The PDK used here is ASAP7 with modified .lib files: the timing, capacitance and power values were changed, while the .lef, .gds and wire RC files are unchanged. All results below are for the modified .lib, and differ from what the original PDK gives.

<file path="src/rtl/i2c_eeprom_responder.sv">
// I2C slave emulating a small 24Cxx-style EEPROM page, preloadable from fabric.
// Optional write protect input enabled by defining I2C_RESP_WP_EN.
module i2c_eeprom_responder #(
   parameter int PAGE_BYTES = 8,
   parameter int FILT_LEN   = 3
) (
   input  logic       clk,
   input  logic       reset_n,
   input  logic [6:0] i_dev_addr,
   input  logic       i_scl,
   input  logic       i_sda,
   output logic       o_sda,
   output logic       t_sda,
   input  logic       i_ld_en,
   input  logic [7:0] i_ld_addr,
   input  logic [7:0] i_ld_data,
`ifdef I2C_RESP_WP_EN
   input  logic       i_wp,
`endif
   output logic [7:0] o_page_b0,
   output logic [7:0] o_page_b1,
   output logic [7:0] o_page_b2,
   output logic [7:0] o_page_b3,
   output logic [7:0] o_page_b4,
   output logic [7:0] o_page_b5,
   output logic [7:0] o_page_b6,
   output logic [7:0] o_page_b7,
   output logic       o_busy,
   output logic       o_wr_pulse,
   output logic       o_stop_pulse
);

   localparam int AW = $clog2(PAGE_BYTES);
   localparam int FW = $clog2(FILT_LEN + 1);

   typedef enum logic [3:0] {
      S_IDLE,
      S_DEV,
      S_ACK_DEV,
      S_WADDR,
      S_ACK_WADDR,
      S_WDATA,
      S_ACK_WDATA,
      S_RDATA,
      S_MACK,
      S_IGNORE
   } state_t;

   logic          wp;
`ifdef I2C_RESP_WP_EN
   assign wp = i_wp;
`else
   assign wp = 1'b0;
`endif

   // index 0 = SCL, index 1 = SDA
   logic [1:0]    s1, s2, filt, filt_d;
   logic [FW-1:0] fcnt [2];

   always_ff @(posedge clk) begin
      if (!reset_n) begin
         s1     <= 2'b11;
         s2     <= 2'b11;
         filt   <= 2'b11;
         filt_d <= 2'b11;
         for (int i = 0; i < 2; i++) fcnt[i] <= '0;
      end else begin
         s1     <= {i_sda, i_scl};
         s2     <= s1;
         filt_d <= filt;
         for (int i = 0; i < 2; i++) begin
            if (s2[i] == filt[i]) begin
               fcnt[i] <= '0;
            end else if (fcnt[i] == FW'(FILT_LEN - 1)) begin
               filt[i] <= s2[i];
               fcnt[i] <= '0;
            end else begin
               fcnt[i] <= fcnt[i] + 1'b1;
            end
         end
      end
   end

   logic scl_f, sda_f, scl_p, sda_p;
   logic start_ev, stop_ev, rise, fall;

   assign scl_f    = filt[0];
   assign sda_f    = filt[1];
   assign scl_p    = filt_d[0];
   assign sda_p    = filt_d[1];
   assign start_ev = scl_f & scl_p & sda_p & ~sda_f;
   assign stop_ev  = scl_f & scl_p & ~sda_p & sda_f;
   assign rise     = scl_f & ~scl_p;
   assign fall     = ~scl_f & scl_p;

   state_t        state;
   logic [3:0]    bit_cnt;
   logic [7:0]    shreg;
   logic [7:0]    tx;
   logic          rw;
   logic          nack;
   logic          mack_bit;
   logic          fall_d;
   logic          t_sda_r;
   logic          busy;
   logic          wr_pulse;
   logic          stop_pulse;
   logic [AW-1:0] addr;
   logic [7:0]    page [PAGE_BYTES];

   always_ff @(posedge clk) begin
      if (!reset_n) begin
         state      <= S_IDLE;
         bit_cnt    <= '0;
         shreg      <= '0;
         tx         <= '0;
         rw         <= 1'b0;
         nack       <= 1'b0;
         mack_bit   <= 1'b1;
         fall_d     <= 1'b0;
         t_sda_r    <= 1'b1;
         busy       <= 1'b0;
         wr_pulse   <= 1'b0;
         stop_pulse <= 1'b0;
         addr       <= '0;
         for (int i = 0; i < PAGE_BYTES; i++) page[i] <= '0;
      end else begin
         wr_pulse   <= 1'b0;
         stop_pulse <= 1'b0;
         fall_d     <= fall;
         if (i_ld_en) page[i_ld_addr[AW-1:0]] <= i_ld_data;
         if (start_ev) begin
            state   <= S_DEV;
            bit_cnt <= '0;
            t_sda_r <= 1'b1;
         end else if (stop_ev) begin
            state      <= S_IDLE;
            bit_cnt    <= '0;
            t_sda_r    <= 1'b1;
            busy       <= 1'b0;
            stop_pulse <= busy;
         end else begin
            if (rise) begin
               case (state)
                  S_DEV, S_WADDR, S_WDATA: begin
                     shreg   <= {shreg[6:0], sda_f};
                     bit_cnt <= bit_cnt + 1'b1;
                  end
                  S_RDATA: bit_cnt <= bit_cnt + 1'b1;
                  S_MACK: begin
                     mack_bit <= sda_f;
                     addr     <= addr + 1'b1;
                  end
                  default: ;
               endcase
            end
            if (fall) begin
               case (state)
                  S_DEV: if (bit_cnt == 4'd8) begin
                     bit_cnt <= '0;
                     if (shreg[7:1] == i_dev_addr) begin
                        state <= S_ACK_DEV;
                        busy  <= 1'b1;
                        rw    <= shreg[0];
                     end else begin
                        state <= S_IGNORE;
                     end
                  end
                  S_ACK_DEV: if (rw) begin
                     state <= S_RDATA;
                     tx    <= page[addr];
                  end else begin
                     state <= S_WADDR;
                  end
                  S_WADDR: if (bit_cnt == 4'd8) begin
                     bit_cnt <= '0;
                     addr    <= shreg[AW-1:0];
                     state   <= S_ACK_WADDR;
                  end
                  S_ACK_WADDR: state <= S_WDATA;
                  S_WDATA: if (bit_cnt == 4'd8) begin
                     bit_cnt <= '0;
                     state   <= S_ACK_WDATA;
                     nack    <= wp;
                     addr    <= addr + 1'b1;
                     if (!wp) begin
                        page[addr] <= shreg;
                        wr_pulse   <= 1'b1;
                     end
                  end
                  S_ACK_WDATA: state <= S_WDATA;
                  S_RDATA: if (bit_cnt == 4'd8) begin
                     bit_cnt <= '0;
                     state   <= S_MACK;
                  end else begin
                     tx <= {tx[6:0], 1'b0};
                  end
                  S_MACK: if (!mack_bit) begin
                     state <= S_RDATA;
                     tx    <= page[addr];
                  end else begin
                     state <= S_IGNORE;
                  end
                  default: ;
               endcase
            end
            // SDA only moves one cycle after SCL has settled low
            if (fall_d) begin
               case (state)
                  S_ACK_DEV, S_ACK_WADDR: t_sda_r <= 1'b0;
                  S_ACK_WDATA:            t_sda_r <= nack;
                  S_RDATA:                t_sda_r <= tx[7];
                  default:                t_sda_r <= 1'b1;
               endcase
            end
         end
      end
   end

   logic [7:0] view [8];

   always_comb begin
      for (int i = 0; i < 8; i++) begin
         view[i] = '0;
         if (i < PAGE_BYTES) view[i] = page[AW'(i)];
      end
   end

   logic unused_ld_bits;
   assign unused_ld_bits = ^i_ld_addr;

   assign o_sda        = 1'b0;
   assign t_sda        = t_sda_r;
   assign o_busy       = busy;
   assign o_wr_pulse   = wr_pulse;
   assign o_stop_pulse = stop_pulse;
   assign o_page_b0    = view[0];
   assign o_page_b1    = view[1];
   assign o_page_b2    = view[2];
   assign o_page_b3    = view[3];
   assign o_page_b4    = view[4];
   assign o_page_b5    = view[5];
   assign o_page_b6    = view[6];
   assign o_page_b7    = view[7];

endmodule

</file>
<file path="config.mk">
export PLATFORM = asap7
export DESIGN_NAME = i2c_eeprom_responder
export DESIGN_NICKNAME = d
export VERILOG_FILES = /design/src/rtl/i2c_eeprom_responder.sv
export SDC_FILE = /design/constraint.sdc
export NUM_CORES = 1
export LEC_CHECK = 0
export BC_NLDM_LIB_FILES = /design/modified/asap7sc7p5t_AO_RVT_FF_nldm_211120.lib /design/modified/asap7sc7p5t_INVBUF_RVT_FF_nldm_220122.lib /design/modified/asap7sc7p5t_OA_RVT_FF_nldm_211120.lib /design/modified/asap7sc7p5t_SIMPLE_RVT_FF_nldm_211120.lib /design/modified/asap7sc7p5t_SEQ_RVT_FF_nldm_220123.lib
export BUFFER_PORTS_ARGS = -buffer_cell BUFx2_ASAP7_75t_R
export CORE_MARGIN = 1
export CORE_UTILIZATION = 50
export CORNER = BC
export DETAILED_ROUTE_END_ITERATION = 7
export GPL_TIMING_DRIVEN = 0
export PLACE_DENSITY = 0.72
export SLEW_MARGIN = 25
export SYNTH_ARGS = -nofsm -noshare
export SYNTH_HDL_FRONTEND = slang
export SYNTH_SLANG_ARGS = --single-unit
</file>
<file path="constraint.sdc">
# times in ps, capacitances in fF
create_clock -name clk -period 718 [get_ports clk]
set_clock_uncertainty 10 [all_clocks]
set_input_delay 71.8 -clock clk [delete_from_list [all_inputs] [get_ports clk]]
set_output_delay 71.8 -clock clk [all_outputs]
set_load 1 [all_outputs]
</file>
<file path="asap7_excerpts/config.mk">
# Excerpt of asap7/config.mk
# A value set with ?= is a default, which the design's own settings replace.
export DONT_USE_CELLS          = *x1p*_ASAP7* *xp*_ASAP7*
export DONT_USE_CELLS          += SDF* ICG*
export MIN_ROUTING_LAYER       ?= M2
export MIN_CLK_ROUTING_LAYER   ?= M4
export MAX_ROUTING_LAYER       ?= M7
</file>
<file path="asap7_excerpts/tech.lef">
# Excerpt of asap7/lef/asap7_tech_1x_201209.lef
LAYER M1
  TYPE ROUTING ;
  DIRECTION VERTICAL ;
  PITCH 0.036 ;
  WIDTH 0.018 ;
END M1
LAYER M2
  TYPE ROUTING ;
  DIRECTION HORIZONTAL ;
  WIDTH 0.018 ;
  PITCH 0.045 0.036 ;
END M2
LAYER M3
  TYPE ROUTING ;
  DIRECTION VERTICAL ;
  PITCH 0.036 ;
  WIDTH 0.018 ;
END M3
LAYER M4
  TYPE ROUTING ;
  DIRECTION HORIZONTAL ;
  PITCH 0.048 ;
  WIDTH 0.024 ;
END M4
LAYER M5
  TYPE ROUTING ;
  DIRECTION VERTICAL ;
  PITCH 0.048 ;
  WIDTH 0.024 ;
END M5
LAYER M6
  TYPE ROUTING ;
  DIRECTION HORIZONTAL ;
  PITCH 0.064 ;
  WIDTH 0.032 ;
END M6
LAYER M7
  TYPE ROUTING ;
  DIRECTION VERTICAL ;
  PITCH 0.064 ;
  WIDTH 0.032 ;
  TYPE ROUTING ;
  DIRECTION VERTICAL ;
END M7
# Excerpt of asap7/lef/asap7sc7p5t_28_R_1x_220121a.lef
SITE asap7sc7p5t
  CLASS CORE ;
  SIZE 0.054 BY 0.270 ;
END asap7sc7p5t
</file>
<file path="asap7_excerpts/setRC.tcl">
# Excerpt of asap7/setRC.tcl
# kohm/um and fF/um, for estimates until the routed wires are extracted.
set_layer_rc -layer M2 -resistance 4.62311E-02 -capacitance 1.84542E-01
set_layer_rc -layer M3 -resistance 3.63251E-02 -capacitance 1.53955E-01
set_layer_rc -layer M4 -resistance 2.03083E-02 -capacitance 1.89434E-01
set_layer_rc -layer M5 -resistance 1.93005E-02 -capacitance 1.71593E-01
set_layer_rc -layer M6 -resistance 1.18619E-02 -capacitance 1.76146E-01
set_layer_rc -layer M7 -resistance 1.25311E-02 -capacitance 1.47030E-01
set_wire_rc -signal -resistance 3.23151E-02 -capacitance 1.73323E-01
set_wire_rc -clock -resistance 5.13971E-02 -capacitance 1.44549E-01
</file>
<file path="asap7_excerpts/modified/cells.lib">
/* modified .lib (not the original values) */
/* An excerpt, not the whole library; the values are the modified ones that the flow read. It holds,
   for a selection of cell families, the type with the most instances after synthesis (run 1). It
   also covers part of the worst setup path after layout (run 1). Delay tables are given for some
   arcs of that path, cut to the rows and columns near its slews and loads. Further tables are
   examples, with their first few index points only. Units and nominal conditions, the same in each
   file, are given once. Everything else is left out. */
/* /design/modified/asap7sc7p5t_AO_RVT_FF_nldm_211120.lib (modified) */
library (asap7sc7p5t_AO_RVT_FF_nldm_211120) {
  delay_model : table_lookup;
  capacitive_load_unit (1,ff);
  leakage_power_unit : "1pW";
  time_unit : "1ps";
  voltage_unit : "1V";
  input_threshold_pct_fall : 50;
  input_threshold_pct_rise : 50;
  nom_voltage : 0.77;
  output_threshold_pct_fall : 50;
  output_threshold_pct_rise : 50;
  slew_lower_threshold_pct_fall : 10;
  slew_lower_threshold_pct_rise : 10;
  slew_upper_threshold_pct_fall : 90;
  slew_upper_threshold_pct_rise : 90;
  lu_table_template (delay_template_7x7_x1) {
    variable_1 : input_net_transition;
    variable_2 : total_output_net_capacitance;
  }
  power_lut_template (power_template_7x7_x1) {
    variable_1 : input_transition_time;
    variable_2 : total_output_net_capacitance;
  }
  cell (AO21x1_ASAP7_75t_R) {
    area : 0.08748;
    leakage_power () {
      value : 47.5688;
    }
    pin (Y) {
      direction : output;
      function : "(A1 * A2) + (B)";
      max_capacitance : 46.08;
      timing () {
        related_pin : "A1";
        timing_sense : positive_unate;
        timing_type : combinational;
        cell_rise (delay_template_7x7_x1) {
          index_1 ("5, 10, 20");
          index_2 ("0.72, 1.44, 2.88");
          values ( \
            "16.6124, 19.6771, 25.1663", \
            "17.7953, 20.8649, 26.3469", \
            "19.7537, 22.8795, 28.4198" \
          );
        }
      }
      internal_power () {
        related_pin : "B";
        when : "(!A1 * !A2)";
        rise_power (power_template_7x7_x1) {
          index_1 ("5, 10");
          index_2 ("0.72, 1.44, 2.88");
          values ( \
            "0.146984, 0.153899, 0.159896", \
            "0.139927, 0.145617, 0.151824" \
          );
        }
      }
    }
    pin (A1) {
      direction : input;
      capacitance : 0.620008;
      rise_capacitance : 0.620008;
      fall_capacitance : 0.611597;
    }
    pin (A2) {
      direction : input;
      capacitance : 0.634173;
      rise_capacitance : 0.634173;
      fall_capacitance : 0.634001;
    }
    pin (B) {
      direction : input;
      capacitance : 0.634463;
      rise_capacitance : 0.626818;
      fall_capacitance : 0.634463;
    }
  }
}
/* /design/modified/asap7sc7p5t_INVBUF_RVT_FF_nldm_220122.lib (modified) */
library (asap7sc7p5t_INVBUF_RVT_FF_nldm_211120) {
  lu_table_template (delay_template_7x7_x1) {
    variable_1 : input_net_transition;
    variable_2 : total_output_net_capacitance;
  }
  cell (BUFx12f_ASAP7_75t_R) {
    area : 0.26244;
    pin (Y) {
      direction : output;
      function : "A";
      max_capacitance : 368.64;
      timing () {
        related_pin : "A";
        timing_sense : positive_unate;
        timing_type : combinational;
        cell_rise (delay_template_7x7_x1) {
          index_1 ("20, 40");
          index_2 ("5.76, 11.52");
          values ( \
            "28.7165, 32.1321", \
            "34.9227, 38.3951" \
          );
        }
      }
    }
    pin (A) {
      direction : input;
      capacitance : 3.61643;
      rise_capacitance : 3.61643;
      fall_capacitance : 3.6097;
    }
  }
  cell (BUFx2_ASAP7_75t_R) {
    area : 0.0729;
    leakage_power () {
      value : 64.3642;
    }
    pin (Y) {
      direction : output;
      function : "A";
      max_capacitance : 92.16;
    }
    pin (A) {
      direction : input;
      capacitance : 0.802088;
      rise_capacitance : 0.802088;
      fall_capacitance : 0.801621;
    }
  }
  cell (INVx1_ASAP7_75t_R) {
    area : 0.04374;
    leakage_power () {
      value : 18.9174;
    }
    pin (Y) {
      direction : output;
      function : "!A";
      max_capacitance : 46.08;
    }
    pin (A) {
      direction : input;
      capacitance : 0.704227;
      rise_capacitance : 0.704188;
      fall_capacitance : 0.704227;
    }
  }
  cell (INVx2_ASAP7_75t_R) {
    area : 0.05832;
    pin (Y) {
      direction : output;
      function : "!A";
      max_capacitance : 92.16;
      timing () {
        related_pin : "A";
        timing_sense : negative_unate;
        timing_type : combinational;
        cell_rise (delay_template_7x7_x1) {
          index_1 ("10, 20, 40");
          index_2 ("2.88, 5.76");
          values ( \
            "10.0645, 14.5499", \
            "13.2902, 18.6899", \
            "17.6423, 24.9689" \
          );
        }
      }
    }
    pin (A) {
      direction : input;
      capacitance : 1.36006;
      rise_capacitance : 1.35907;
      fall_capacitance : 1.36006;
    }
  }
}
/* /design/modified/asap7sc7p5t_OA_RVT_FF_nldm_211120.lib (modified) */
library (asap7sc7p5t_OA_RVT_FF_nldm_211120) {
  lu_table_template (delay_template_7x7_x1) {
    variable_1 : input_net_transition;
    variable_2 : total_output_net_capacitance;
  }
  cell (OA211x2_ASAP7_75t_R) {
    area : 0.11664;
    leakage_power () {
      value : 65.922;
    }
    pin (Y) {
      direction : output;
      function : "(A1 * B * C) + (A2 * B * C)";
      max_capacitance : 92.16;
    }
    pin (A1) {
      direction : input;
      capacitance : 0.573636;
      rise_capacitance : 0.568837;
      fall_capacitance : 0.573636;
    }
    pin (A2) {
      direction : input;
      capacitance : 0.604644;
      rise_capacitance : 0.604271;
      fall_capacitance : 0.604644;
    }
    pin (B) {
      direction : input;
      capacitance : 0.463238;
      rise_capacitance : 0.463238;
      fall_capacitance : 0.456108;
    }
    pin (C) {
      direction : input;
      capacitance : 0.474097;
      rise_capacitance : 0.474097;
      fall_capacitance : 0.465491;
    }
  }
  cell (OA21x2_ASAP7_75t_R) {
    area : 0.10206;
    pin (Y) {
      direction : output;
      function : "(A1 * B) + (A2 * B)";
      max_capacitance : 92.16;
      timing () {
        related_pin : "A1";
        timing_sense : positive_unate;
        timing_type : combinational;
        cell_rise (delay_template_7x7_x1) {
          index_1 ("5, 10, 20");
          index_2 ("1.44, 2.88");
          values ( \
            "28.562, 33.1833", \
            "31.2308, 35.8532", \
            "36.3477, 40.9225" \
          );
        }
      }
    }
    pin (A1) {
      direction : input;
      capacitance : 0.655458;
      rise_capacitance : 0.646727;
      fall_capacitance : 0.655458;
    }
    pin (A2) {
      direction : input;
      capacitance : 0.687399;
      rise_capacitance : 0.687399;
      fall_capacitance : 0.687326;
    }
    pin (B) {
      direction : input;
      capacitance : 0.6745;
      rise_capacitance : 0.6745;
      fall_capacitance : 0.667007;
    }
  }
}
/* /design/modified/asap7sc7p5t_SIMPLE_RVT_FF_nldm_211120.lib (modified) */
library (asap7sc7p5t_SIMPLE_RVT_FF_nldm_250407) {
  lu_table_template (delay_template_7x7) {
    variable_1 : input_net_transition;
    variable_2 : total_output_net_capacitance;
  }
  power_lut_template (power_template_7x7) {
    variable_1 : input_transition_time;
    variable_2 : total_output_net_capacitance;
  }
  cell (AND3x1_ASAP7_75t_R) {
    area : 0.08748;
    cell_leakage_power : 23.8585;
    leakage_power () {
      value : 23.8585;
    }
    pin (Y) {
      direction : output;
      function : "(A * B * C)";
      max_capacitance : 46.08;
      internal_power () {
        related_pin : "C";
        rise_power (power_template_7x7) {
          index_1 ("5, 10");
          index_2 ("0.72, 1.44, 2.88");
          values ( \
            "0.372989, 0.383118, 0.395341", \
            "0.36199, 0.37201, 0.384271" \
          );
        }
      }
    }
    pin (A) {
      direction : input;
      capacitance : 0.666388;
      rise_capacitance : 0.66547;
      fall_capacitance : 0.666388;
    }
    pin (B) {
      direction : input;
      capacitance : 0.624696;
      rise_capacitance : 0.624696;
      fall_capacitance : 0.613302;
    }
    pin (C) {
      direction : input;
      capacitance : 0.658325;
      rise_capacitance : 0.658325;
      fall_capacitance : 0.646148;
    }
  }
  cell (AND3x2_ASAP7_75t_R) {
    area : 0.10206;
    pin (Y) {
      direction : output;
      function : "(A * B * C)";
      max_capacitance : 92.16;
      timing () {
        related_pin : "C";
        timing_sense : positive_unate;
        timing_type : combinational;
        cell_rise (delay_template_7x7) {
          index_1 ("10, 20, 40, 80");
          index_2 ("2.88, 5.76");
          values ( \
            "46.0297, 55.1697", \
            "48.4344, 57.5588", \
            "52.324, 61.6085", \
            "58.3413, 67.7477" \
          );
        }
      }
    }
    pin (A) {
      direction : input;
      capacitance : 0.667209;
      rise_capacitance : 0.66633;
      fall_capacitance : 0.667209;
    }
    pin (B) {
      direction : input;
      capacitance : 0.624582;
      rise_capacitance : 0.624582;
      fall_capacitance : 0.613377;
    }
    pin (C) {
      direction : input;
      capacitance : 0.658428;
      rise_capacitance : 0.658428;
      fall_capacitance : 0.64635;
    }
  }
  cell (NAND2x1_ASAP7_75t_R) {
    area : 0.08748;
    cell_leakage_power : 27.0184;
    leakage_power () {
      value : 27.0184;
    }
    pin (Y) {
      direction : output;
      function : "(!A) + (!B)";
      max_capacitance : 46.08;
      timing () {
        related_pin : "A";
        timing_sense : negative_unate;
        timing_type : combinational;
        cell_rise (delay_template_7x7) {
          index_1 ("5, 10");
          index_2 ("0.72, 1.44");
          values ( \
            "8.76308, 11.0256", \
            "10.6152, 12.8913" \
          );
        }
      }
    }
    pin (A) {
      direction : input;
      capacitance : 1.3703;
      rise_capacitance : 1.3703;
      fall_capacitance : 1.32754;
    }
    pin (B) {
      direction : input;
      capacitance : 1.3723;
      rise_capacitance : 1.37025;
      fall_capacitance : 1.3723;
    }
  }
  cell (NOR2x1_ASAP7_75t_R) {
    area : 0.08748;
    cell_leakage_power : 30.7348;
    leakage_power () {
      value : 30.7348;
    }
    pin (Y) {
      direction : output;
      function : "(!A * !B)";
      max_capacitance : 46.08;
      timing () {
        related_pin : "A";
        timing_sense : negative_unate;
        timing_type : combinational;
        cell_rise (delay_template_7x7) {
          index_1 ("5, 10, 20");
          index_2 ("0.72, 1.44");
          values ( \
            "8.3746, 10.7062", \
            "9.87886, 12.2849", \
            "11.8168, 14.6855" \
          );
        }
      }
    }
    pin (A) {
      direction : input;
      capacitance : 1.20928;
      rise_capacitance : 1.16855;
      fall_capacitance : 1.20928;
    }
    pin (B) {
      direction : input;
      capacitance : 1.22565;
      rise_capacitance : 1.22565;
      fall_capacitance : 1.22348;
    }
  }
  cell (OR3x1_ASAP7_75t_R) {
    area : 0.08748;
    cell_leakage_power : 32.0349;
    leakage_power () {
      value : 32.0349;
    }
    pin (Y) {
      direction : output;
      function : "(A) + (B) + (C)";
      max_capacitance : 46.08;
      timing () {
        related_pin : "A";
        timing_sense : positive_unate;
        timing_type : combinational;
        cell_rise (delay_template_7x7) {
          index_1 ("5, 10");
          index_2 ("0.72, 1.44, 2.88");
          values ( \
            "10.385, 12.5487, 16.6044", \
            "11.8479, 14.0144, 18.0779" \
          );
        }
      }
    }
    pin (A) {
      direction : input;
      capacitance : 0.653695;
      rise_capacitance : 0.653695;
      fall_capacitance : 0.652467;
    }
    pin (B) {
      direction : input;
      capacitance : 0.613187;
      rise_capacitance : 0.60146;
      fall_capacitance : 0.613187;
    }
    pin (C) {
      direction : input;
      capacitance : 0.646268;
      rise_capacitance : 0.633163;
      fall_capacitance : 0.646268;
    }
  }
  cell (TIELOx1_ASAP7_75t_R) {
    area : 0.04374;
    cell_leakage_power : 0.741239;
    leakage_power () {
      value : 0.741239;
    }
    pin (L) {
      direction : output;
      function : "0";
    }
  }
  cell (XNOR2x2_ASAP7_75t_R) {
    area : 0.16038;
    cell_leakage_power : 114.23;
    leakage_power () {
      value : 114.23;
    }
    pin (Y) {
      direction : output;
      function : "(A * B) + (!A * !B)";
      max_capacitance : 92.16;
      timing () {
        related_pin : "A";
        timing_sense : non_unate;
        timing_type : combinational;
        cell_rise (delay_template_7x7) {
          index_1 ("5, 10, 20");
          index_2 ("1.44, 2.88");
          values ( \
            "36.4941, 40.4848", \
            "38.5276, 42.5278", \
            "42.0867, 46.0817" \
          );
        }
      }
    }
    pin (A) {
      direction : input;
      capacitance : 1.14717;
      rise_capacitance : 1.14038;
      fall_capacitance : 1.14717;
    }
    pin (B) {
      direction : input;
      capacitance : 1.0752;
      rise_capacitance : 1.0752;
      fall_capacitance : 0.97331;
    }
  }
}
/* /design/modified/asap7sc7p5t_SEQ_RVT_FF_nldm_220123.lib (modified) */
library (asap7sc7p5t_SEQ_RVT_FF_nldm_220123) {
  lu_table_template (delay_template_7x7) {
    variable_1 : input_net_transition;
    variable_2 : total_output_net_capacitance;
  }
  power_lut_template (passive_power_template_7x1) {
    variable_1 : input_transition_time;
  }
  cell (DFFHQNx1_ASAP7_75t_R) {
    area : 0.2916;
    leakage_power () {
      value : 66.3071;
    }
    pin (QN) {
      direction : output;
      function : "IQN";
      max_capacitance : 46.08;
      timing () {
        related_pin : "CLK";
        timing_sense : non_unate;
        timing_type : rising_edge;
        cell_fall (delay_template_7x7) {
          index_1 ("20, 40");
          index_2 ("1.44, 2.88, 5.76, 11.52");
          values ( \
            "39.6328, 45.3469, 54.1201, 68.7654", \
            "43.5148, 49.2276, 58.0006, 72.6356" \
          );
        }
      }
    }
    pin (CLK) {
      direction : input;
      capacitance : 0.600311;
      rise_capacitance : 0.595066;
      fall_capacitance : 0.600311;
      internal_power () {
        when : "(!D * !QN)";
        fall_power (passive_power_template_7x1) {
          index_1 ("5, 10");
          values ( \
            "0.759136, 0.753008" \
          );
        }
      }
    }
    pin (D) {
      direction : input;
      capacitance : 0.714552;
      rise_capacitance : 0.714552;
      fall_capacitance : 0.712144;
    }
    ff (IQN,IQNN) {
      clocked_on : "CLK";
      next_state : "!D";
    }
  }
}
</file>
(results with the modified .lib)
; The excerpt's cells in the synthesized netlist (run 1)
[synth_cell_usage]
columns = lib_cell, count, total_area_um2
row1 = AO21x1, 136, 11.897
row2 = DFFHQNx1, 113, 32.951
row3 = INVx1, 109, 4.768
row4 = AND3x1, 83, 7.261
row5 = NAND2x1, 76, 6.648
row6 = NOR2x1, 52, 4.549
row7 = OA211x2, 48, 5.599
row8 = OR3x1, 38, 3.324
row9 = BUFx2, 34, 2.479
row10 = OA21x2, 15, 1.531
row11 = XNOR2x2, 13, 2.085
row12 = INVx2, 3, 0.175
row13 = AND3x2, 2, 0.204
row14 = BUFx12f, 1, 0.262
row15 = TIELOx1, 1, 0.044
row16 = other types (24), 111, 13.035
row17 = all cells, 835, 96.811

; Slew, load and delay along the final worst setup path (run 1)
; With extracted wires. A load is pins plus wire; the timer also models wire resistance, so a delay can differ from the table's value at that load.
[layout_launch]
kind = register to register
launch_clk_at_ps = 135.3
[layout_path_arcs]
columns = lib_cell, arc, edges, input_wire_delay_ps, input_transition_ps, output_load_fF, cell_delay_ps, t_out_ps
row1 = DFFHQNx1, CLK to QN, rise to fall, 0.0, 24.0, 4.59, 51.2, 186.5
row2 = INVx2, A to Y, fall to rise, 0.2, 34.1, 4.25, 19.3, 206.1
row3 = AND4x1, D to Y, rise to rise, 0.3, 25.5, 4.96, 69.5, 275.9
row4 = AND5x2, E to Y, rise to rise, 1.7, 69.7, 2.82, 68.7, 346.3
row5 = AND3x2, C to Y, rise to rise, 0.2, 31.1, 3.14, 51.1, 397.5
row6 = BUFx6f, A to Y, rise to rise, 1.0, 31.5, 13.19, 40.0, 438.5
row7 = BUFx12f, A to Y, rise to rise, 3.6, 34.7, 9.38, 35.1, 477.2
row8 = OA21x2, A1 to Y, rise to rise, 1.5, 18.9, 0.76, 33.6, 512.3
[layout_capture]
arrival_time_ps = 512.3
required_ps = 832.4
path_slack_ps = 320.1

(results with the modified .lib)
==> reports/metrics.yaml, run 1 <==
routing:
  wl_m3_um: 1250
  via_per_inst: 7.65
  first_pass_iters: 4
  wl_per_cell_um: 2.41
  drc: 0
  drtIter0Drc: 262
  detail-route-antenna-nets: 0
  vias: 8211
  finalWirelength_um: 2590
  wl_m4_um: 319
  wirelength_m2_um: 934
floorplan:
  ios: 97
  die_area_um2: 253
  start_util: 0.507
  die_h_um: 15.9
  core_um2: 191
  row_count: 51
  die_w_um: 15.9
grt:
  grt_util_all_layers: 0.126
  grt_pass1_wl_um: 3870
  grt_max_degree: 17
  grt_overflow: 0
  grt_pass1_vias: 7326
power:
  clock_power_share: 0.473
  powerDensity_mw_per_mm2: 4850
  power_leakage_nw: 45.4
  p_switching_mw: 0.150
  pwr-share-seq: 0.462
  sw_frac_of_total: 0.275
  p_int_mw: 0.396
  irDropWorstVdd_mv: 1.80
  pwr-share-comb: 0.065
setup_path:
  crit_type: "register to register"
  cp_cell_sequence: "INVx2 > AND4x1 > AND5x2 > AND3x2 > BUFx6f > BUFx12f > OA21x2"
  end_kind: "register"
  arrival_ps: 512
  crit_path_top_delay_cell: "AND4x1"
  required_ps: 832
  cp_max_fo: 10
  cpPeakStageDelay_ps: 70
  startpoint_type: "register"
synthesis:
  synth_cell_types: 39
  syn-instance-count: 835
  syn_area_um2: 96.8
  synthTopCellsByArea: "DFFHQNx1, AO21x1, AND3x1"
  synth_top_area_frac: 0.340
  yosysSeqAreaShare: 0.340
  ys_ff_latch: 113
  synth_fa_ha_area_frac: 0
  yosysWarnings: 1
  synthXorXnorAreaFrac: 0.0265
  synth_area_leader_cell: "DFFHQNx1"
  synth_compound_gate_area_share: 0.242
  syn_nets: 863
  synth_simple_gate_area_frac: 0.287
  avgSynthCellArea_um2: 0.116
  synthFlopType: "DFFHQNx1"
  synth_comb_area_leader: "simple AND/OR/NAND/NOR gates"
  async_reset_ff_frac: 0
timing:
  tightest_slew_ps: 112
  period_share: 0.554
  hold_violations: 0
  relSlewSlack: 0.651
  finalSetupViolCount: 0
  fin_crit_ps: 398
  slew_viol_final: 0
  tns_ps: 0
  max_freq_mhz: 2510
  rsz0062_at_grt: "no"
clock_tree:
  clk_latency_ps: 136
  clockRootBuffer: "BUFx4"
  cts_made_buffers: 17
  clock_sink_count: 113
  cts_max_level: 4
  clkTransAtPathRegs_ps: 24
  clock_path_buffers: 2
  cts_tree: "built"
placed_design:
  gp_congestion: 0.577
  portBuffers: 90
  dpl.hpwl_um: 1890
  placed_cells: 1027
finish:
  final_cell_mix: "BUFx2, AO21x1, DFFHQNx1"
  diodes: 0
  drive_gt1_frac: 0.310
  final_nets: 986
  finalNonFillerCells: 1073
  final_common_cell: "BUFx2"
  areaGrowthSynthToFinish_pct: 16.4
run_status:
  status: "finished, final reports clean"
hold_path:
  hold_class: "input pin to register"
run:
  maxCapViolations: 0
==> routing by layer <==
metal,vias to the layer above,global-route usage,share of wire
M6,0,0,0.0015
M7,-,0,0
M1,3094,-,-
M4,93,0.0292,0.12
M5,4,0.0336,0.032
M3,663,0.252,0.48
M2,4357,0.298,0.36
==> final timing paths <==
kind / start / slack [ps] / cells past startpoint / end
setup / recovery: state[2] / 320 / 7 / page[1][6]
setup reg to reg: state[2] / 320 / 7 / page[1][6]
hold / removal: reset_n / 11 / 4 / tx[1]
hold reg to reg: s1[1] / 20 / 1 / s2[1]
==> critical path: cells and delay by family, from the launching register on <==
| kind | cells | cell delay [ps] |
|---|---|---|
| compound gates | 1 | 34 |
| flops | 1 | 51 |
| buf+inv | 3 | 94 |
| simple gates | 3 | 189 |
==> kinds of logic (layout without fill, tap and decap cells) <==
family,after synthesis,after routing
buffers and inverters,170,306
other,1,1
AOI/OAI and AO/OA,231,231
and+or+nand+nor,304,304
xor gates and xnor gates,16,16
DFF,113,113
==> flip-flops by register name, summed over array words and instances, names as in the netlist, named ones only <==
name / count
s2: 2
fall_d: 1
mack_bit: 1
rw: 1
addr: 3
o_wr_pulse: 1
page: 64
o_busy: 1
state: 4
t_sda: 1
filt: 2
tx: 8
fcnt: 4
s1: 2
shreg: 8
bit_cnt: 4
o_stop_pulse: 1
filt_d: 2
==> power by group through the flow <==
stage          logic [mW]  registers, mW  clock network [mW]
6_report           0.0356          0.252               0.258
5_1_grt            0.0371          0.252               0.268
4_1_cts            0.0354          0.252               0.260
3_5_place_dp       0.0340          0.262                   0
3_3_place_gp       0.0340          0.262                   0
2_1_floorplan      0.0218          0.262                   0
==> metrics by stage <==
stage / util / hold slack (ps) / area (um^2) / worst slack (ps) / total power, mW
after floorplan: - / 22.5 / 96.8 / 361 / 0.284
after global placement: 0.556 / 22.7 / 106 / 323 / 0.296
after detailed placement: 0.556 / 23.2 / 106 / 322 / 0.296
after CTS: 0.590 / 6.90 / 113 / 326 / 0.547
after global routing: 0.590 / 9.15 / 113 / 317 / 0.557
final: 0.590 / 11.0 / 113 / 320 / 0.546
==> cell usage after synthesis (all sizes together), types with 2 or more instances <==
master	count
AO221	2
OR3	38
OAI21	7
OR5	2
AND2	9
XOR2	3
NAND2	76
AND4	16
OR4	11
AO22	2
AOI211	8
NAND3	3
AO21	137
NOR2	52
XNOR2	13
AND5	2
BUF	58
OA21	15
DFFHQN	113
OA211	48
AND3	85
INV	112
OR2	10
AO32	8
==> what timing repair did <==
action / in CTS / in global routing
setup buffers: 0 / 0
resized for setup: 0 / 0
hold endpoints to repair: 56 / 0
hold buffers: 14 / 0
==> area by class of cell <==
type / count / area (um^2)
Fill cell: 1106 / 78.4
Multi-Input combinational cell: 551 / 53.8
Sequential cell: 113 / 33.0
Timing Repair Buffer: 104 / 7.58
Buffer: 58 / 5.12
Inverter: 112 / 4.94
Clock buffer: 24 / 4.71
Tap cell: 102 / 2.97
Clock inverter: 8 / 0.642
Tie cell: 1 / 0.0437
(Power assumes the default switching activity.)
==> inputs of run 2 (changes only) <==
==> constraint.sdc (replaced) <==
# times in ps, capacitances in fF
create_clock -name clk -period 410 [get_ports clk]
set_clock_uncertainty 10 [all_clocks]
set_input_delay 41 -clock clk [delete_from_list [all_inputs] [get_ports clk]]
set_output_delay 41 -clock clk [all_outputs]
set_load 1 [all_outputs]
(results with the modified .lib)
==> reports/metrics.yaml, run 2 (synthesis gave the netlist of run 1 again) <==
run_status:
  status: "finished, final reports clean"
floorplan:
  start_util: 0.507  # unchanged
  die_h_um: 15.9  # unchanged
  die_area_um2: 253  # unchanged
  core_um2: 191  # unchanged
  ios: 97  # unchanged
  die_w_um: 15.9  # unchanged
  row_count: 51  # unchanged
routing:
  dr.max_layer_used: "M5"
  via_per_inst: 7.62  # -0.40%
  drc: 0  # unchanged
  detail-route-antenna-nets: 0  # unchanged
  first_pass_iters: 6  # +2
  wl_m3_um: 1260  # +0.88%
  wl_per_cell_um: 2.42  # +0.16%
  wl_m4_um: 309  # -3.1%
  vias: 8323  # +1.4%
  drtIter0Drc: 261  # -0.38%
  wirelength_m2_um: 985  # +5.5%
  finalWirelength_um: 2640  # +1.9%
finish:
  final_nets: 1005  # +1.9%
  diodes: 0  # unchanged
  final_common_cell: "BUFx2"
  stdcell_area_um2: 114  # +1.2%
  largest_reg_flops: 64  # unchanged
  finalNonFillerCells: 1092  # +1.8%
  fillCellCount: 1102  # -0.36%
  drive_gt1_frac: 0.323  # +0.0132
  final_cell_mix: "BUFx2, AO21x1, DFFHQNx1"
  areaGrowthSynthToFinish_pct: 17.9
  reg_top3: "page x64, shreg x8, tx x8"
  top_register: "page"
clock_tree:
  cts_made_buffers: 17  # unchanged
  clock_path_buffers: 2  # unchanged
  cts_resized: 0  # unchanged
  clkTransAtPathRegs_ps: 24  # about the same
  cts_max_level: 4  # unchanged
  clock_sink_count: 113  # unchanged
  cts_tree: "built"
  clk_latency_ps: 137  # about the same
  hold_buffers: 33  # +19
  clockRootBuffer: "BUFx4"
  cts_setup_buffers: 0  # unchanged
power:
  p_total_mw: 0.960  # +76%
  power_leakage_nw: 46.1  # +1.4%
  powerDensity_mw_per_mm2: 8420  # +74%
  irDropWorstVdd_mv: 3.14  # +75%
setup_path:
  arrival_ps: 509  # -3 ps
  crit_type: "register to register"
  cp_cell_sequence: "INVx2 > AND4x1 > AND5x2 > AND3x2 > BUFx6f > BUFx12f > OA21x2"
  crit_path_top_delay_cell: "AND4x1"
  required_ps: 524  # -308 ps
  critPathTopFamily: "simple AND/OR/NAND/NOR gates"
  end_kind: "register"
  critPathBufInv: 3  # unchanged
  cp_max_fo: 10  # unchanged
  startpoint_type: "register"
  cpPeakStageDelay_ps: 69  # about the same
placed_design:
  place_ws_ps: 24.4  # -297 ps
  placed_cells: 1027  # unchanged
  dpl.hpwl_um: 1890  # unchanged
  portBuffers: 90  # unchanged
  gp_congestion: 0.577  # unchanged
  placed_cell_area_um2: 106  # unchanged
grt:
  grt_overflow: 0  # unchanged
  grt_max_degree: 17  # unchanged
  grt_pass1_vias: 7425  # +1.4%
  grt_pass1_wl_um: 3940  # +1.8%
  grt_util_all_layers: 0.128  # +0.00246
timing:
  setup_ws_ps: 15.1  # -305 ps
  slew_viol_final: 0  # unchanged
  tightest_slew_ps: 108  # -3.45 ps
  period_share: 0.963  # +0.409
  tns_ps: 0  # unchanged
  fin_crit_ps: 395  # -2.97 ps
  relSlewSlack: 0.662  # +0.0108
  max_freq_mhz: 2530  # +0.75%
  rsz0062_at_grt: "no"
  finalSetupViolCount: 0  # unchanged
  hold_violations: 0  # unchanged
run:
  maxCapViolations: 0  # unchanged
hold_path:
  hold_class: "input pin to register"
==> run 2: cell type report <==
cell class	count	area, um^2	share of cell area
Multi-Input combinational cell	551	53.8	0.471
Sequential cell	113	33.0	0.289
Timing Repair Buffer	123	8.97	0.0786
Buffer	58	5.12	0.0449
Inverter	112	4.94	0.0433
Clock buffer	24	4.71	0.0413
Tap cell	102	2.97	0.0261
Clock inverter	8	0.642	0.00562
Tie cell	1	0.0437	0.000383
==> run 2: tightest hold or removal path, cell delays in order <==
cell,delay (ps)
BUFx2,19
BUFx2,38
INVx1,27
AOI211x1,13
AO32x1,22
==> run 2: routing by layer <==
layer | vias to the layer above | track usage
M1 | 3132 | -
M6 | 0 | 0
M3 | 668 | 0.256
M7 | - | 0
M4 | 90 | 0.0295
M2 | 4433 | 0.306
M5 | 0 | 0.0334
==> run 2: where the power goes <==
group / leakage, nW / switching [mW] / total (mW) / internal (mW)
combinational: 34.5 / 0.0387 / 0.0660 / 0.0272
sequential: 8.03 / 0.00385 / 0.441 / 0.438
clock: 3.54 / 0.223 / 0.453 / 0.230
total: 46.1 / 0.265 / 0.960 / 0.695
==> run 2: stage by stage <==
stage / hold slack (ps) / util
after floorplan: 22.5 / -
after global placement: 22.7 / 0.556
after detailed placement: 23.2 / 0.556
after CTS: 0.578 / 0.597
after global routing: 1.83 / 0.597
final: 4.88 / 0.597
==> run 2: worst paths after layout <==
check           start          to  slack [ps]  cells past startpoint
max          state[2]  page[1][7]          15                      7
min           reset_n       tx[1]           5                      5
max reg2reg  state[2]  page[1][7]          15                      7
min reg2reg     s1[1]       s2[1]          20                      1
==> inputs of run 3 (changes only) <==
--- a/config.mk
+++ b/config.mk
@@ -12,6 +12,7 @@
 export CORNER = BC
 export DETAILED_ROUTE_END_ITERATION = 7
 export GPL_TIMING_DRIVEN = 0
+export MAX_ROUTING_LAYER = M5
 export PLACE_DENSITY = 0.72
 export SLEW_MARGIN = 25
 export SYNTH_ARGS = -nofsm -noshare
(results with the modified .lib)
==> reports/metrics.yaml, run 3 (synthesis gave the netlist of run 1 again) <==
timing:
  max_freq_mhz: 2520  # -0.31%
  rsz0062_at_grt: "no"
  relSlewSlack: 0.661  # -0.00103
  tightest_slew_ps: 109  # +0.330 ps
  hold_violations: 0  # unchanged
  finalSetupViolCount: 0  # unchanged
  tns_ps: 0  # unchanged
  fin_crit_ps: 396  # +1.24 ps
  period_share: 0.966  # +0.00304
  slew_viol_final: 0  # unchanged
clock_tree:
  cts_tree: "built"
  clockRootBuffer: "BUFx4"
  clkTransAtPathRegs_ps: 25  # about the same
  cts_max_level: 4  # unchanged
  clock_path_buffers: 2  # unchanged
  clk_latency_ps: 137  # about the same
  clock_sink_count: 113  # unchanged
  cts_made_buffers: 17  # unchanged
  cts_resized: 0  # unchanged
  cts_setup_buffers: 0  # unchanged
floorplan:
  die_area_um2: 253  # unchanged
  start_util: 0.507  # unchanged
  die_h_um: 15.9  # unchanged
  ios: 97  # unchanged
  core_um2: 191  # unchanged
  die_w_um: 15.9  # unchanged
  row_count: 51  # unchanged
finish:
  areaGrowthSynthToFinish_pct: 17.9  # unchanged
  final_cell_mix: "BUFx2, AO21x1, DFFHQNx1"
  reg_top3: "page x64, shreg x8, tx x8"
  utilization: 0.597  # unchanged
  final_nets: 1005  # unchanged
  top_register: "page"
  final_common_cell: "BUFx2"
  diodes: 0  # unchanged
  stdcell_area_um2: 114  # unchanged
  largest_reg_flops: 64  # unchanged
  drive_gt1_frac: 0.323  # unchanged
setup_path:
  rr_worst_depth: 7  # unchanged
  required_ps: 524  # about the same
  end_kind: "register"
  startpoint_type: "register"
  crit_type: "register to register"
  cp_max_fo: 10  # unchanged
  arrival_ps: 511  # +2 ps
  rrSetupSlack_ps: 14  # about the same
power:
  power_leakage_nw: 46.1  # unchanged
  clock_power_share: 0.472  # about the same
  irDropWorstVdd_mv: 3.15  # +0.35%
  sw_frac_of_total: 0.277  # +0.000338
  powerDensity_mw_per_mm2: 8420  # about the same
  p_int_mw: 0.695  # about the same
  p_switching_mw: 0.266  # +0.22%
  pwr-share-comb: 0.069  # about the same
  pwr-share-seq: 0.459  # about the same
routing:
  finalWirelength_um: 2650  # +0.42%
  wl_m4_um: 313  # +1.3%
  via_per_inst: 7.66  # +0.47%
  first_pass_iters: 4  # -2
  drtIter0Drc: 250  # -4.2%
  drc: 0  # unchanged
  detail-route-antenna-nets: 0  # unchanged
  wl_m3_um: 1270  # +0.80%
  vias: 8362  # +0.47%
  wl_per_cell_um: 2.43  # +0.42%
  wirelength_m2_um: 988  # +0.30%
grt:
  grt_overflow: 0  # unchanged
  grt_util_all_layers: 0.167  # +0.0390
  grt_pass1_wl_um: 3940  # about the same
  grt_max_degree: 17  # unchanged
  grt_pass1_vias: 7382  # -0.58%
placed_design:
  gp_congestion: 0.651  # +13%
  dpl.hpwl_um: 1890  # unchanged
  placed_cell_area_um2: 106  # unchanged
  portBuffers: 90  # unchanged
hold_path:
  holdPathStages: 5  # unchanged
  hold_class: "input pin to register"
run_status:
  status: "finished, final reports clean"
run:
  maxCapViolations: 0  # unchanged
-- run 3: repair_timing --
action | CTS | global route
setup endpoints to repair | 0 | 0
hold buffers | 33 | 0
hold endpoints to repair | 70 | 0
-- run 3: path summary, 6_finish.rpt --
kind / startpoint / endpoint
min reg2reg: s1[1] / s2[1]
min: i_ld_data[1] / page[1][1]
max reg2reg: state[2] / page[1][6]
max: state[2] / page[1][6]
-- run 3: critical path: stages, from the launching register on --
cell	delay, ps
DFFHQNx1	51
INVx2	20
AND4x1	69
AND5x2	68
AND3x2	51
BUFx6f	40
BUFx12f	35
OA21x2	33
-- run 3: per-stage QoR --
step	hold WS (ps)	setup slack, ps	std cells	total power [mW]
2_1_floorplan	22.5	53.0	835	0.497
3_3_place_gp	22.7	19.2	1027	0.519
3_5_place_dp	23.2	24.3	1027	0.519
4_1_cts	0.536	17.4	1092	0.961
5_1_grt	1.90	8.80	1092	0.980
6_report	4.47	13.8	1092	0.961
-- run 3: power groups by stage --
stage	Sequential, mW	Combinational, mW	Clock [mW]
6_report	0.441	0.0661	0.454
5_1_grt	0.442	0.0685	0.469
4_1_cts	0.441	0.0654	0.455
3_5_place_dp	0.459	0.0595	0
3_3_place_gp	0.459	0.0595	0
2_1_floorplan	0.459	0.0382	0
-- run 3: layout make-up --
| type | instances | area, um^2 |
|---|---|---|
| tie | 1 | 0.0437 |
| buffer | 58 | 5.12 |
| fill | 1102 | 77.0 |
| timing repair buffer | 123 | 8.97 |
| sequential | 113 | 33.0 |
| multi-input combinational | 551 | 53.8 |
| tap | 102 | 2.97 |
| clock inverter | 8 | 0.642 |
| clock buffer | 24 | 4.71 |
| inverter | 112 | 4.94 |
-- run 3: layer usage --
| layer | GRT usage | up-vias | share of wire |
|---|---|---|---|
| M5 | 0.0321 | 0 | 0.030 |
| M2 | 0.307 | 4436 | 0.37 |
| M7 | - | - | 0 |
| M3 | 0.256 | 701 | 0.48 |
| M1 | - | 3132 | - |
| M6 | - | 0 | 0 |
| M4 | 0.0311 | 93 | 0.12 |
